[config.mk]
export PLATFORM = ihp-sg13g2
export DESIGN_NAME = wb_stage
export DESIGN_NICKNAME = d
export VERILOG_FILES = /design/src/rtl/wb_stage.sv
export SDC_FILE = /design/constraint.sdc
export NUM_CORES = 1
export LEC_CHECK = 0
export ABC_AREA = 1
export BUFFER_PORTS_ARGS = -buffer_cell sg13g2_buf_2
export CORE_UTILIZATION = 30
export DETAILED_ROUTE_END_ITERATION = 16
export GPL_TIMING_DRIVEN = 1
export PLACE_DENSITY = 0.66
export SLEW_MARGIN = 20
export SYNTH_ARGS = -nofsm -noshare
export SYNTH_HDL_FRONTEND = slang
export SYNTH_SLANG_ARGS = --single-unit
[constraint.sdc]
create_clock -name clk -period 1.7 [get_ports clk]
set_clock_uncertainty 0.15 [all_clocks]
set_input_delay 0 -clock clk [delete_from_list [all_inputs] [get_ports clk]]
set_output_delay 0 -clock clk [all_outputs]
set_load 0.005 [all_outputs]
[src/rtl/wb_stage.sv]
// MEM/WB pipeline register with write-back commit logic.
// Latches the MEM-stage result, selects the write-back data at capture,
// and drives the register-file write port and the SP strobes.
// The strobes fire only in the first cycle an instruction is held,
// so a stalled instruction never writes twice or double-steps the SP.
// Also provides a forwarding tap and a retired-instruction counter.
module wb_stage #(
    parameter int DATA_W = 8,
    parameter int CNT_W  = 16
) (
    input  logic              clk,
    input  logic              rst_n,
    input  logic              stall,
    input  logic              flush,
    input  logic              mem_valid,
    input  logic              mem_we,
    input  logic [1:0]        mem_rd,
    input  logic [1:0]        mem_wb_sel,
    input  logic [DATA_W-1:0] mem_alu,
    input  logic [DATA_W-1:0] mem_rdata,
    input  logic [DATA_W-1:0] mem_inport,
    input  logic [DATA_W-1:0] mem_pc1,
    input  logic              mem_inc_sp,
    input  logic              mem_dec_sp,
    output logic              WE,
    output logic [1:0]        RW_addr,
    output logic [DATA_W-1:0] WD,
    output logic              IncSP,
    output logic              DecSP,
    output logic              fwd_valid,
    output logic [1:0]        fwd_addr,
    output logic [DATA_W-1:0] fwd_data,
    output logic              sp_conflict,
    output logic [CNT_W-1:0]  retired
);

    logic              validQ;
    logic              weQ;
    logic [1:0]        rdQ;
    logic [DATA_W-1:0] wdQ;
    logic              incQ;
    logic              decQ;
    logic              committedQ;
    logic              conflictQ;
    logic [CNT_W-1:0]  retiredQ;

    logic [DATA_W-1:0] wdMux;
    logic              r3Write;
    logic              incArb;
    logic              decArb;
    logic              conflictIn;
    logic              firstCycle;

    // Write-back source select, resolved before capture so WD comes straight from a flop
    always_comb begin
        wdMux = mem_alu;
        case (mem_wb_sel)
            2'b00:   wdMux = mem_alu;
            2'b01:   wdMux = mem_rdata;
            2'b10:   wdMux = mem_inport;
            2'b11:   wdMux = mem_pc1;
            default: wdMux = mem_alu;
        endcase
    end

    // SP arbitration: a GPR write to R3 beats any SP step, and decrement beats increment
    always_comb begin
        r3Write    = mem_we && (mem_rd == 2'd3);
        decArb     = mem_dec_sp && !r3Write;
        incArb     = mem_inc_sp && !mem_dec_sp && !r3Write;
        conflictIn = mem_valid && ((r3Write && (mem_inc_sp || mem_dec_sp))
                                   || (mem_inc_sp && mem_dec_sp));
    end

    // Stage register: flush loads a bubble, stall holds and marks the instruction as committed
    always_ff @(posedge clk or negedge rst_n) begin
        if (!rst_n) begin
            validQ     <= 1'b0;
            weQ        <= 1'b0;
            rdQ        <= 2'd0;
            wdQ        <= '0;
            incQ       <= 1'b0;
            decQ       <= 1'b0;
            committedQ <= 1'b0;
            conflictQ  <= 1'b0;
        end else if (flush) begin
            validQ     <= 1'b0;
            weQ        <= 1'b0;
            incQ       <= 1'b0;
            decQ       <= 1'b0;
            committedQ <= 1'b0;
            conflictQ  <= 1'b0;
        end else if (stall) begin
            committedQ <= committedQ || validQ;
        end else begin
            validQ     <= mem_valid;
            weQ        <= mem_we && mem_valid;
            rdQ        <= mem_rd;
            wdQ        <= wdMux;
            incQ       <= incArb && mem_valid;
            decQ       <= decArb && mem_valid;
            committedQ <= 1'b0;
            conflictQ  <= conflictIn;
        end
    end

    // Retired counter bumps when a valid instruction is loaded, so it is visible in its commit cycle
    always_ff @(posedge clk or negedge rst_n) begin
        if (!rst_n) begin
            retiredQ <= '0;
        end else if (!flush && !stall && mem_valid) begin
            retiredQ <= retiredQ + CNT_W'(1);
        end
    end

    // Commit strobes are gated to the first held cycle; the forwarding tap stays up for the whole hold
    always_comb begin
        firstCycle  = validQ && !committedQ;
        WE          = firstCycle && weQ;
        IncSP       = firstCycle && incQ;
        DecSP       = firstCycle && decQ;
        RW_addr     = rdQ;
        WD          = wdQ;
        fwd_valid   = validQ && weQ;
        fwd_addr    = rdQ;
        fwd_data    = wdQ;
        sp_conflict = conflictQ;
        retired     = retiredQ;
    end

endmodule

After elaboration in Yosys (flattened, before gate mapping)
Cells that the tools add are included.
{"block": "word_totals", "reg_bits": 32, "in_bits": 44, "elab_cells": 57}
{"block": "op_classes", "addsub": 1, "eq_ne": 5, "mux": 13, "bitwise_logic": 2, "reduce_logical": 27}
{"op": "$pmux W8 S4", "count": 1}
{"op": "$logic_and A1 B1 Y1", "count": 17}
{"op": "$add A16 B1 Y16 const B", "count": 1}
{"op": "$mux W1", "count": 12}
{"op": "$eq A2 B2 Y1 const B", "count": 3}
{"op": "$logic_not A1 Y1", "count": 5}
{"op": "$logic_or A1 B1 Y1", "count": 3}
{"op": "$eq A2 B1 Y1 const B", "count": 1}
{"op": "$logic_not A2 Y1", "count": 1}
{"op": "$ne A2 B1 Y1 const B", "count": 1}
{"op": "$not A1 Y1", "count": 2}
{"op": "$reduce_and A2 Y1", "count": 1}

Longest topological paths before layout
Gate-level depths: netlist (run 1).
{"block": "depth", "ltp_word": 7, "mapped_depth": 10, "ltp_nobuf": 10}

Worst setup path after synthesis (run 1)
OpenSTA, ideal clock, no wires.
{"block": "synth_timing", "kind": "reg2reg", "startpoint": "reg retiredQ[0] (netlist: retired[0])", "endpoint": "reg retiredQ[15] (netlist: retired[15])", "setup_time_ns": 0.122, "t_arrival_ns": 1.138, "required_ns": 1.428, "slack_ns": 0.290, "stages_incl_launch_ff": 9, "path_buffers": 0, "period_less_slack_ns": 1.410, "path_cell_list": "dfrbpq_1 > nand2_1 > nor2b_1 > nand3_1 > nor3_2 > nand4_1 > nor3_2 > nand4_1 > xnor2_1"}
{"block": "synth_via", "elab_chain_cells": 1}
{"item": "start: declaration", "line_no": "45", "rtl": "logic [CNT_W-1:0] retiredQ;"}
{"item": "start signal: assignment", "line_no": "112", "rtl": "retiredQ <= retiredQ + CNT_W'(1);"}
{"item": "$add A16 B1 Y16", "line_no": "112"}
Every way passes these cells.
A chain may end at the register's enable or synchronous reset.

Final worst setup path (run 1)
{"block": "layout_timing", "startpoint": "reg retiredQ[1] (netlist: retired[1])", "endpoint": "reg retiredQ[14] (netlist: retired[14])"}
Same word-level chain as after synthesis.

==> metrics.yaml, run 1 <==
ys.flop_type: "dfrbpq_1"
drt_iter0_drc: 96
antenna_found_initial: 0
cts_tree: "built"
drv_fanout: 0
postRouteAntennaNets: 0
fin_crit_sh_pct: 92.7
setup_slack_ps: 124
synth.distinct_cells: 21
cp_cell_sequence: "nand3_1 -> nor3_2 -> nand3_1 -> nor3_2 -> nand4_1 -> nor3_2 -> nand3_1 -> nand2_1"
grt_pass1_vias: 1720
endpoint_kind: "register"
drc: 0
critPathRequiredTime_ps: 1660
yosys.area_share.simple_pct: 16.8
setup-violations-final: 0
grt_pass1_wl_mm: 11.3
post-route-util_pct: 48.0
synthesis.nets: 218
power.total_mw: 1.91
clk_pin_slew_ps: 40
die_h_um: 133
p_leak_nw: 329
synth_xor_area_share_pct: 4.05
cts.sinks: 32
synth_comb_area_leader: "simple AND/OR/NAND/NOR gates"
grt_max_degree: 9
p_per_area_nw_per_um2: 432
grt_overflow: 0
gr-usage-all-layers_pct: 5.91
cts_root_buf: "buf_4"
slowest_stage: "dfrbpq_1"
core.rowCount: 25
drv_slew: 0
tapCellCount: 0
max_freq_mhz: 635
worst_slew_pin_slew_ps: 353
crit_path_max_incr_delay_ps: 220
cts_buffers: 9
viasPerCell: 5.23
syn_inst: 174
nNetsFinal: 357
synthToLayoutAreaGrowth_pct: 54.3
ys_ff_latch: 32
synth_compound_gate_area_share_pct: 14.5
start_util_pct: 31.1
first_pass_iters: 4
slew_headroom_pct: 85.9
startpoint_type: "register"
clock_latency_ps: 230
yosysSeqAreaShare_pct: 54.7
place_ws_ps: 117
place_congestion: 0.604
hpwl_mm: 5.58
muxShareOfSynthArea_pct: 1.27
final_common_cell: "buf_2"
maxCapViolCount: 0
avgSynthCellArea_um2: 16.5
io_pins: 85
clockBufferDepth: 2
vias: 1627
core-area_um2: 9210
worstSetupPathType: "reg2reg"
antenna_cells: 0
outcome: "finished, final reports clean"
arrival_ps: 1530
die_w_um: 133
yosys_warnings: 1
drive_above_1_share_pct: 32.8
peakVddDrop_mv: 2.18
port_buffers: 84
wirelength_mm: 7.50
mostFrequentLayoutCells: "buf_2, dlygate4sd3_1, dfrbpq_1, inv_1, buf_1"
holdCritPathClass: "in2reg"
dieArea_um2: 17600
finalCriticalPeriod_ps: 1580
cp_max_fo: 5
syn_area_um2: 2870
wl_per_cell_um: 24.1
cts-htree-levels: 3
final-hold-violation-count: 0
==> stage by stage <==
step           instance area [µm²]  hold WS (ps)  TNS (ps)  cells
2_1_floorplan                 2870         -53.0         0    174
3_3_place_gp                  3600          37.2         0    254
3_5_place_dp                  3600          40.8         0    254
4_1_cts                       4350           131         0    301
5_1_grt                       4420          54.2     -17.7    311
6_report                      4420          46.1         0    311
==> path summary, 6_finish.rpt <==
| kind | to | startpoint | slack (ps) | cells after the start |
|---|---|---|---|---|
| max | retired[14] | retired[1] | 120 | 8 |
| min | retired[3] | stall | 50 | 6 |
| max reg2reg | retired[14] | retired[1] | 120 | 8 |
| min reg2reg | retired[15] | retired[15] | 130 | 1 |
| max in group asynchronous | weQ | rst_n | 690 | 4 |
| min in group asynchronous | retired[11] | rst_n | 210 | 2 |
==> flip-flops by register name, summed over array words and instances (netlist names) <==
name and count:
committedQ 1, weQ 1, WD 8, retired 16, decQ 1, sp_conflict 1, validQ 1, incQ 1
RW_addr 2
==> timing repair <==
| action | 4_1_cts | 5_1_grt |
|---|---|---|
| hold endpoints to repair | 25 | 1 |
| setup buffers | 0 | 11 |
| setup endpoints to repair | 0 | 5 |
| resized for setup | 0 | 2 |
| hold buffers | 38 | 1 |
==> critical path: cells and delay by family, from the launching register on <==
| family | cells | cell delay [ps] |
|---|---|---|
| AND/OR/NAND/NOR | 8 | 1090 |
| flip-flops | 1 | 220 |
==> where the power goes <==
part	internal (mW)	switching, mW
registers	1.14	0.0606
clock network	0.193	0.170
logic	0.220	0.129
==> cells in the mapped netlist, drive strengths merged, types with 4 or more instances <==
master  count  area [µm²]
dfrbpq     32        1570
inv        31         169
a21oi      16         145
buf        11        79.8
nor2       11        83.5
nand2      10        76.2
nor2b      10        90.7
a22oi       9        97.6
nor3        8         116
a221oi      7         102
nand3       7        63.5
xnor2       7         102
o21ai       5        45.4
nand4       4        43.5
==> routing by layer <==
metal,vias to the layer above,global-route usage (%),wire (µm)
Metal1,880,-,-
Metal2,727,14.6,3920
Metal3,20,9.63,3500
Metal4,0,0,74
Metal5,-,0,0
==> cell type report <==
class / count / area [µm²]
clock buffers: 9 / 131
fillers: 551 / 4780
inverters: 31 / 169
multi-input cells: 100 / 1050
flip-flops and latches: 32 / 1570
repair buffers: 139 / 1500
==> cells by family after synthesis <==
family          after synthesis
mux                           2
flops                        32
xor+xnor                      8
simple gates                 51
compound gates               39
buf+inv                      42
Note: power is estimated with default switching activity, not from simulation.
==> run 2: changes to the inputs <==
==> constraint.sdc (replaced) <==
create_clock -name clk -period 1.6 [get_ports clk]
set_clock_uncertainty 0.15 [all_clocks]
set_input_delay 0 -clock clk [delete_from_list [all_inputs] [get_ports clk]]
set_output_delay 0 -clock clk [all_outputs]
set_load 0.005 [all_outputs]
==> run 2 against run 1 <==
Core utilization shrank 0.63 points. Combinational power grew 7.7%. Power grew 5.9%. Design area shrank 1.3%. Routed wire length shrank 4.0%. Global-route usage shrank 0.30 points. Register-to-register slack is essentially flat. Clock-buffer cell count is the same. Sequential power grew 6%. Clock power grew 4%. Sequential share of layout area grew 0.51 points. Die area is the same. Critical endpoint is now incQ. Highest routed layer unchanged.
==> metrics.yaml, run 2 (synthesis gave the netlist of run 1 again) <==
outcome: "finished, final reports clean"
nNetsFinal: 353  # -1.1%
start_util_pct: 31.1  # unchanged
cts.sinks: 32  # unchanged
cp_max_fo: 3  # -2
postRouteAntennaNets: 0  # unchanged
drv_fanout: 0  # unchanged
cp_cell_sequence: "dlygate4sd3_1 -> buf_2 -> nand3_1 -> nand4_1 -> dlygate4sd3_1 -> o21ai_1 -> dlygate4sd3_1"
grt_pass1_vias: 1648  # -4.2%
drive_above_1_share_pct: 33.9  # +1.1 points
place_ws_ps: 40.4  # -76.5 ps
wl_per_cell_um: 23.4  # -2.8%
stdcell_area_um2: 4370  # -1.3%
wirelength_mm: 7.19  # -4.0%
drv_slew: 0  # unchanged
cts_root_buf: "buf_4"
grt_overflow: 0  # unchanged
dieArea_um2: 17600  # unchanged
critPathRequiredTime_ps: 1550  # -110 ps
setup-violations-final: 0  # unchanged
arrival_ps: 1460  # -70 ps
place_area_um2: 3620  # +0.60%
core-area_um2: 9210  # unchanged
setup_slack_ps: 83.3  # -41.1 ps
place_congestion: 0.604  # about the same
cts_buffers: 9  # unchanged
cts_tree: "built"
holdCritPathClass: "in2reg"
synthToLayoutAreaGrowth_pct: 52.3
hpwl_mm: 5.52  # -1.1%
grt_pass1_wl_mm: 10.7  # -5.2%
max_freq_mhz: 659
p_leak_nw: 335  # +1.7%
tapCellCount: 0  # unchanged
cpMostUsedCell: "dlygate4sd3_1"
fill_cells: 544  # -1.3%
clock_latency_ps: 220  # about the same
peakVddDrop_mv: 3.20  # +47%
port_buffers: 84  # unchanged
p_per_area_nw_per_um2: 464  # +7.3%
clockBufferDepth: 2  # unchanged
maxCapViolCount: 0  # unchanged
worst_slew_pin_slew_ps: 339  # -14.3 ps
slew_headroom_pct: 86.5  # +0.57 points
viasPerCell: 5.09  # -2.7%
multi_input_area_um2: 1050  # +0.35%
first_pass_iters: 4  # unchanged
largest_register_ffs: 16  # unchanged
regArea_um2: 1570  # +0.12%
gr-usage-all-layers_pct: 5.61  # -0.30 points
core.rowCount: 25  # unchanged
worstSetupPathType: "in2reg"
antenna_cells: 0  # unchanged
drt_iter0_drc: 62  # -35%
crit_path_max_incr_delay_ps: 410  # +190 ps
finalCriticalPeriod_ps: 1520
vias: 1562  # -4.0%
final_common_cell: "buf_2"
final-hold-violation-count: 0  # unchanged
drc: 0  # unchanged
clk_pin_slew_ps: 40  # about the same
slowest_stage: "dlygate4sd3_1"
fin_crit_sh_pct: 94.8
rsz0062_at_grt: "false"
antenna_found_initial: 0  # unchanged
startpoint_type: "input pin"
endpoint_kind: "register"
die_h_um: 133  # unchanged
io_pins: 85  # unchanged
fin_setup_tns_ps: 0  # unchanged
grt_max_degree: 9  # unchanged
mostFrequentLayoutCells: "buf_2, dlygate4sd3_1, inv_1"
die_w_um: 133  # unchanged
cts-htree-levels: 3  # unchanged
[run 2: cell count changes in the layout (fill, tap and decap cells not counted)]
cell / previous run / this run
dfrbpq_1: 31 / 30
dfrbpq_2: 1 / 2
dlygate4sd2_1: 1 / 0
dlygate4sd3_1: 37 / 34
nor2b_1: 10 / 9
nor2b_2: 0 / 1
[run 2: metal layers]
layer | vias to the layer above | GRT usage [%] | wire, µm
Metal5 | - | 0 | 0
Metal3 | 14 | 9.61 | 3420
Metal4 | 0 | 0 | 62
Metal2 | 675 | 13.2 | 3710
Metal1 | 873 | - | -
[run 2: what timing repair did]
| action | 4_1_cts | 5_1_grt |
|---|---|---|
| hold buffers | 34 | 0 |
| hold endpoints to repair | 26 | 0 |
| resized for setup | 0 | 3 |
| setup buffers | 0 | 7 |
| setup endpoints to repair | 0 | 3 |
[run 2: cell type report]
class / instances / area share [%]
Inverter: 31 / 3.87
Sequential cell: 32 / 36.0
Timing Repair Buffer: 135 / 33.0
Clock buffer: 9 / 2.99
Multi-Input combinational cell: 100 / 24.1
[run 2: final timing paths]
path	start	to	slack (ps)	cells past startpoint
max	mem_rd[0]	incQ	80	7
min	flush	RW_addr[0]	20	4
max reg2reg	retired[1]	retired[14]	130	9
min reg2reg	retired[15]	retired[15]	130	1
max in group asynchronous	rst_n	retired[9]	600	4
min in group asynchronous	rst_n	retired[13]	230	2
[run 2: where the power goes]
part | internal [mW] | switching, mW
clock | 0.205 | 0.171
sequential | 1.21 | 0.0588
combinational | 0.232 | 0.144
total | 1.65 | 0.374
[run 2: per-stage QoR]
| stage | instances | total power, mW | hold WS (ps) | util, % |
|---|---|---|---|---|
| 2_1_floorplan | 174 | 1.39 | -53.0 | - |
| 3_3_place_gp | 257 | 1.56 | 36.4 | 39.3 |
| 3_5_place_dp | 257 | 1.57 | 38.6 | 39.3 |
| 4_1_cts | 300 | 2.03 | 4.74 | 46.8 |
| 5_1_grt | 307 | 2.12 | 14.6 | 47.4 |
| 6_report | 307 | 2.02 | 17.4 | 47.4 |
[run 2: worst max-delay path, delay by kind of cell]
kind / cells / cell delay, ps
buffers and inverters: 4 / 1240
and+or+nand+nor: 2 / 170
AOI/OAI and AO/OA: 1 / 50
==> run 3: changes to the inputs <==
--- a/config.mk
+++ b/config.mk
@@ -6,7 +6,7 @@
 export NUM_CORES = 1
 export LEC_CHECK = 0
 export ABC_AREA = 1
-export BUFFER_PORTS_ARGS = -buffer_cell sg13g2_buf_2
+export BUFFER_PORTS_ARGS = -buffer_cell sg13g2_buf_1
 export CORE_UTILIZATION = 30
 export DETAILED_ROUTE_END_ITERATION = 16
 export GPL_TIMING_DRIVEN = 1
==> run 3 against run 2 <==
Power down 1.4%. Cell count up 1.6%. First-iteration DRC count up 94%. Highest routed layer unchanged. Critical path depth up 2. Fmax down 1.6%. Sequential power about the same. Sequential share of layout area up 1.0 points. Hold slack better by 19 ps.
==> metrics.yaml, run 3 (synthesis gave the netlist of run 1 again) <==
antenna_found_initial: 0  # unchanged
gr-usage-all-layers_pct: 5.60  # -0.0058 points
dieArea_um2: 17600  # unchanged
die_h_um: 133  # unchanged
critPathRequiredTime_ps: 1550  # about the same
place_ws_ps: 61.4  # +21.0 ps
stdcell_area_um2: 4250  # -2.6%
slew_headroom_pct: 85.5  # -1.0 points
grt_pass1_wl_mm: 10.6  # -0.27%
crit_family: "simple AND/OR/NAND/NOR gates"
timing.rr.start: "retired[2]"
cts_buffers: 9  # unchanged
largest_register_ffs: 16  # unchanged
post-route-util_pct: 46.2  # -1.2 points
viasPerCell: 5.21  # +2.5%
crit_path_max_incr_delay_ps: 200  # -210 ps
rr_endpoint: "retired[14]"
drc: 0  # unchanged
final-hold-violation-count: 0  # unchanged
path_buf_inv: 0  # -4
setup-violations-final: 0  # unchanged
arrival_ps: 1490  # +30 ps
nNetsFinal: 358  # +1.4%
fin_crit_sh_pct: 96.4  # +1.6 points
cts-htree-levels: 3  # unchanged
core-area_um2: 9210  # unchanged
fin_setup_tns_ps: 0  # unchanged
finalCriticalPeriod_ps: 1540  # +25.2 ps
whs_path_depth: 4  # unchanged
antenna_cells: 0  # unchanged
final_common_cell: "buf_1"
drv_slew: 0  # unchanged
cts.sinks: 32  # unchanged
grt_pass1_vias: 1678  # +1.8%
core.rowCount: 25  # unchanged
drv_fanout: 0  # unchanged
holdCritPathClass: "in2reg"
maxCapViolCount: 0  # unchanged
power.share.clock_pct: 19.3  # +0.7 points
combPwrFrac_pct: 17.2  # -1.4 points
drt_iter0_drc: 120  # +94%
worst_slew_pin_slew_ps: 365  # +25.9 ps
hold_end: "RW_addr[1]"
place_congestion: 0.602  # -0.33%
clock_latency_ps: 220  # about the same
rrSetupSlack_ps: 60  # -70 ps
outcome: "finished, final reports clean"
die_w_um: 133  # unchanged
slowest_stage: "dfrbpq_2"
postRouteAntennaNets: 0  # unchanged
rsz0062_at_grt: "true"
p_int_mw: 1.61  # -2.4%
first_pass_iters: 4  # unchanged
cts_tree: "built"
endpoint_kind: "register"
port_buffers: 84  # unchanged
wl_per_cell_um: 23.3  # -0.41%
p_per_area_nw_per_um2: 470  # +1.3%
p_leak_nw: 333  # -0.49%
seqPwrFrac_pct: 63.4  # +0.6 points
cp_cell_sequence: "nand3_1 -> nor3_2 -> nand3_1 -> nor3_2 -> nand4_1 -> nor3_2 -> nand2_1 -> nand2_1 -> nand2_1"
clockBufferDepth: 2  # unchanged
hp-start: "flush"
p_sw_share_pct: 19.3  # +0.80 points
tapCellCount: 0  # unchanged
cts_root_buf: "buf_4"
cp_max_fo: 4  # +1
start_util_pct: 31.1  # unchanged
vias: 1627  # +4.2%
startpoint_type: "register"
max_freq_mhz: 649  # -1.6%
p_switching_mw: 0.385  # +2.9%
io_pins: 85  # unchanged
mostFrequentLayoutCells: "buf_1, dlygate4sd3_1, inv_1"
grt_overflow: 0  # unchanged
clk_pin_slew_ps: 40  # about the same
place_area_um2: 3480  # -4.0%
hpwl_mm: 5.29  # -4.1%
wirelength_mm: 7.28  # +1.2%
grt_max_degree: 9  # unchanged
worst_r2r_path_depth: 9  # unchanged
setup_slack_ps: 58.1  # -25.2 ps
drive_above_1_share_pct: 7.05  # -27 points
peakVddDrop_mv: 2.66  # -17%
worstSetupPathType: "reg2reg"
synthToLayoutAreaGrowth_pct: 48.3
## run 3: cell count changes in the layout (fill, tap and decap cells not counted)
cell / delta
buf_2: -82
dfrbpq_2: +1
dfrbpq_1: -1
nor2b_2: -1
buf_1: +87
nor2b_1: +1
## run 3: worst register-to-register path, stage delays in order (launching register included)
cell and delay (ps):
dfrbpq_2 200, nand3_1 100, nor3_2 130, nand3_1 150, nor3_2 140, nand4_1 210
nor3_2 190, nand2_1 80, nand2_1 40, nand2_1 40
## run 3: power by group through the flow
stage	Sequential, mW	Combinational, mW	Clock [mW]
global placement	1.27	0.250	0
CTS	1.27	0.316	0.398
global route	1.27	0.383	0.436
floorplan	1.27	0.113	0
finish	1.27	0.344	0.386
detailed placement	1.28	0.249	0
## run 3: metrics by stage
| stage | instances | hold slack (ps) | total power, mW |
|---|---|---|---|
| final | 312 | 36.5 | 2.00 |
| after global routing | 312 | 48.1 | 2.09 |
| after CTS | 299 | 29.8 | 1.98 |
| after detailed placement | 258 | 42.0 | 1.53 |
| after global placement | 258 | 41.6 | 1.52 |
| after floorplan | 174 | -53.0 | 1.39 |
## run 3: layout make-up
cell class	instances	area, µm²
Timing Repair Buffer	140	1330
Fill cell	561	4960
Multi-Input combinational cell	100	1050
Clock buffer	9	131
Inverter	31	169
Sequential cell	32	1570
## run 3: what timing repair did
action                                  CTS  global route
hold endpoints to repair                 26             3
endpoints found under the setup margin    0             4
hold buffers                             32             3
gates resized for setup                   0             3
setup buffers                             0            11
## run 3: layer usage
layer / wire length (µm) / vias up / GRT usage [%] / share of wire, %
Metal3: 3460 / 17 / 9.35 / 48
Metal4: 85 / 0 / 0 / 1.2
Metal2: 3730 / 730 / 13.5 / 51
Metal5: 0 / - / 0 / 0
Metal1: - / 880 / - / -
## run 3: how the worst max path moves through the flow
stage,startpoint,to,cells past startpoint
final,retired[2],retired[14],9
after global routing,retired[2],retired[14],9
after CTS,stall,retired[14],12
after detailed placement,retired[1],retired[14],9
after global placement,retired[1],retired[14],9
after floorplan,retired[0],retired[15],8
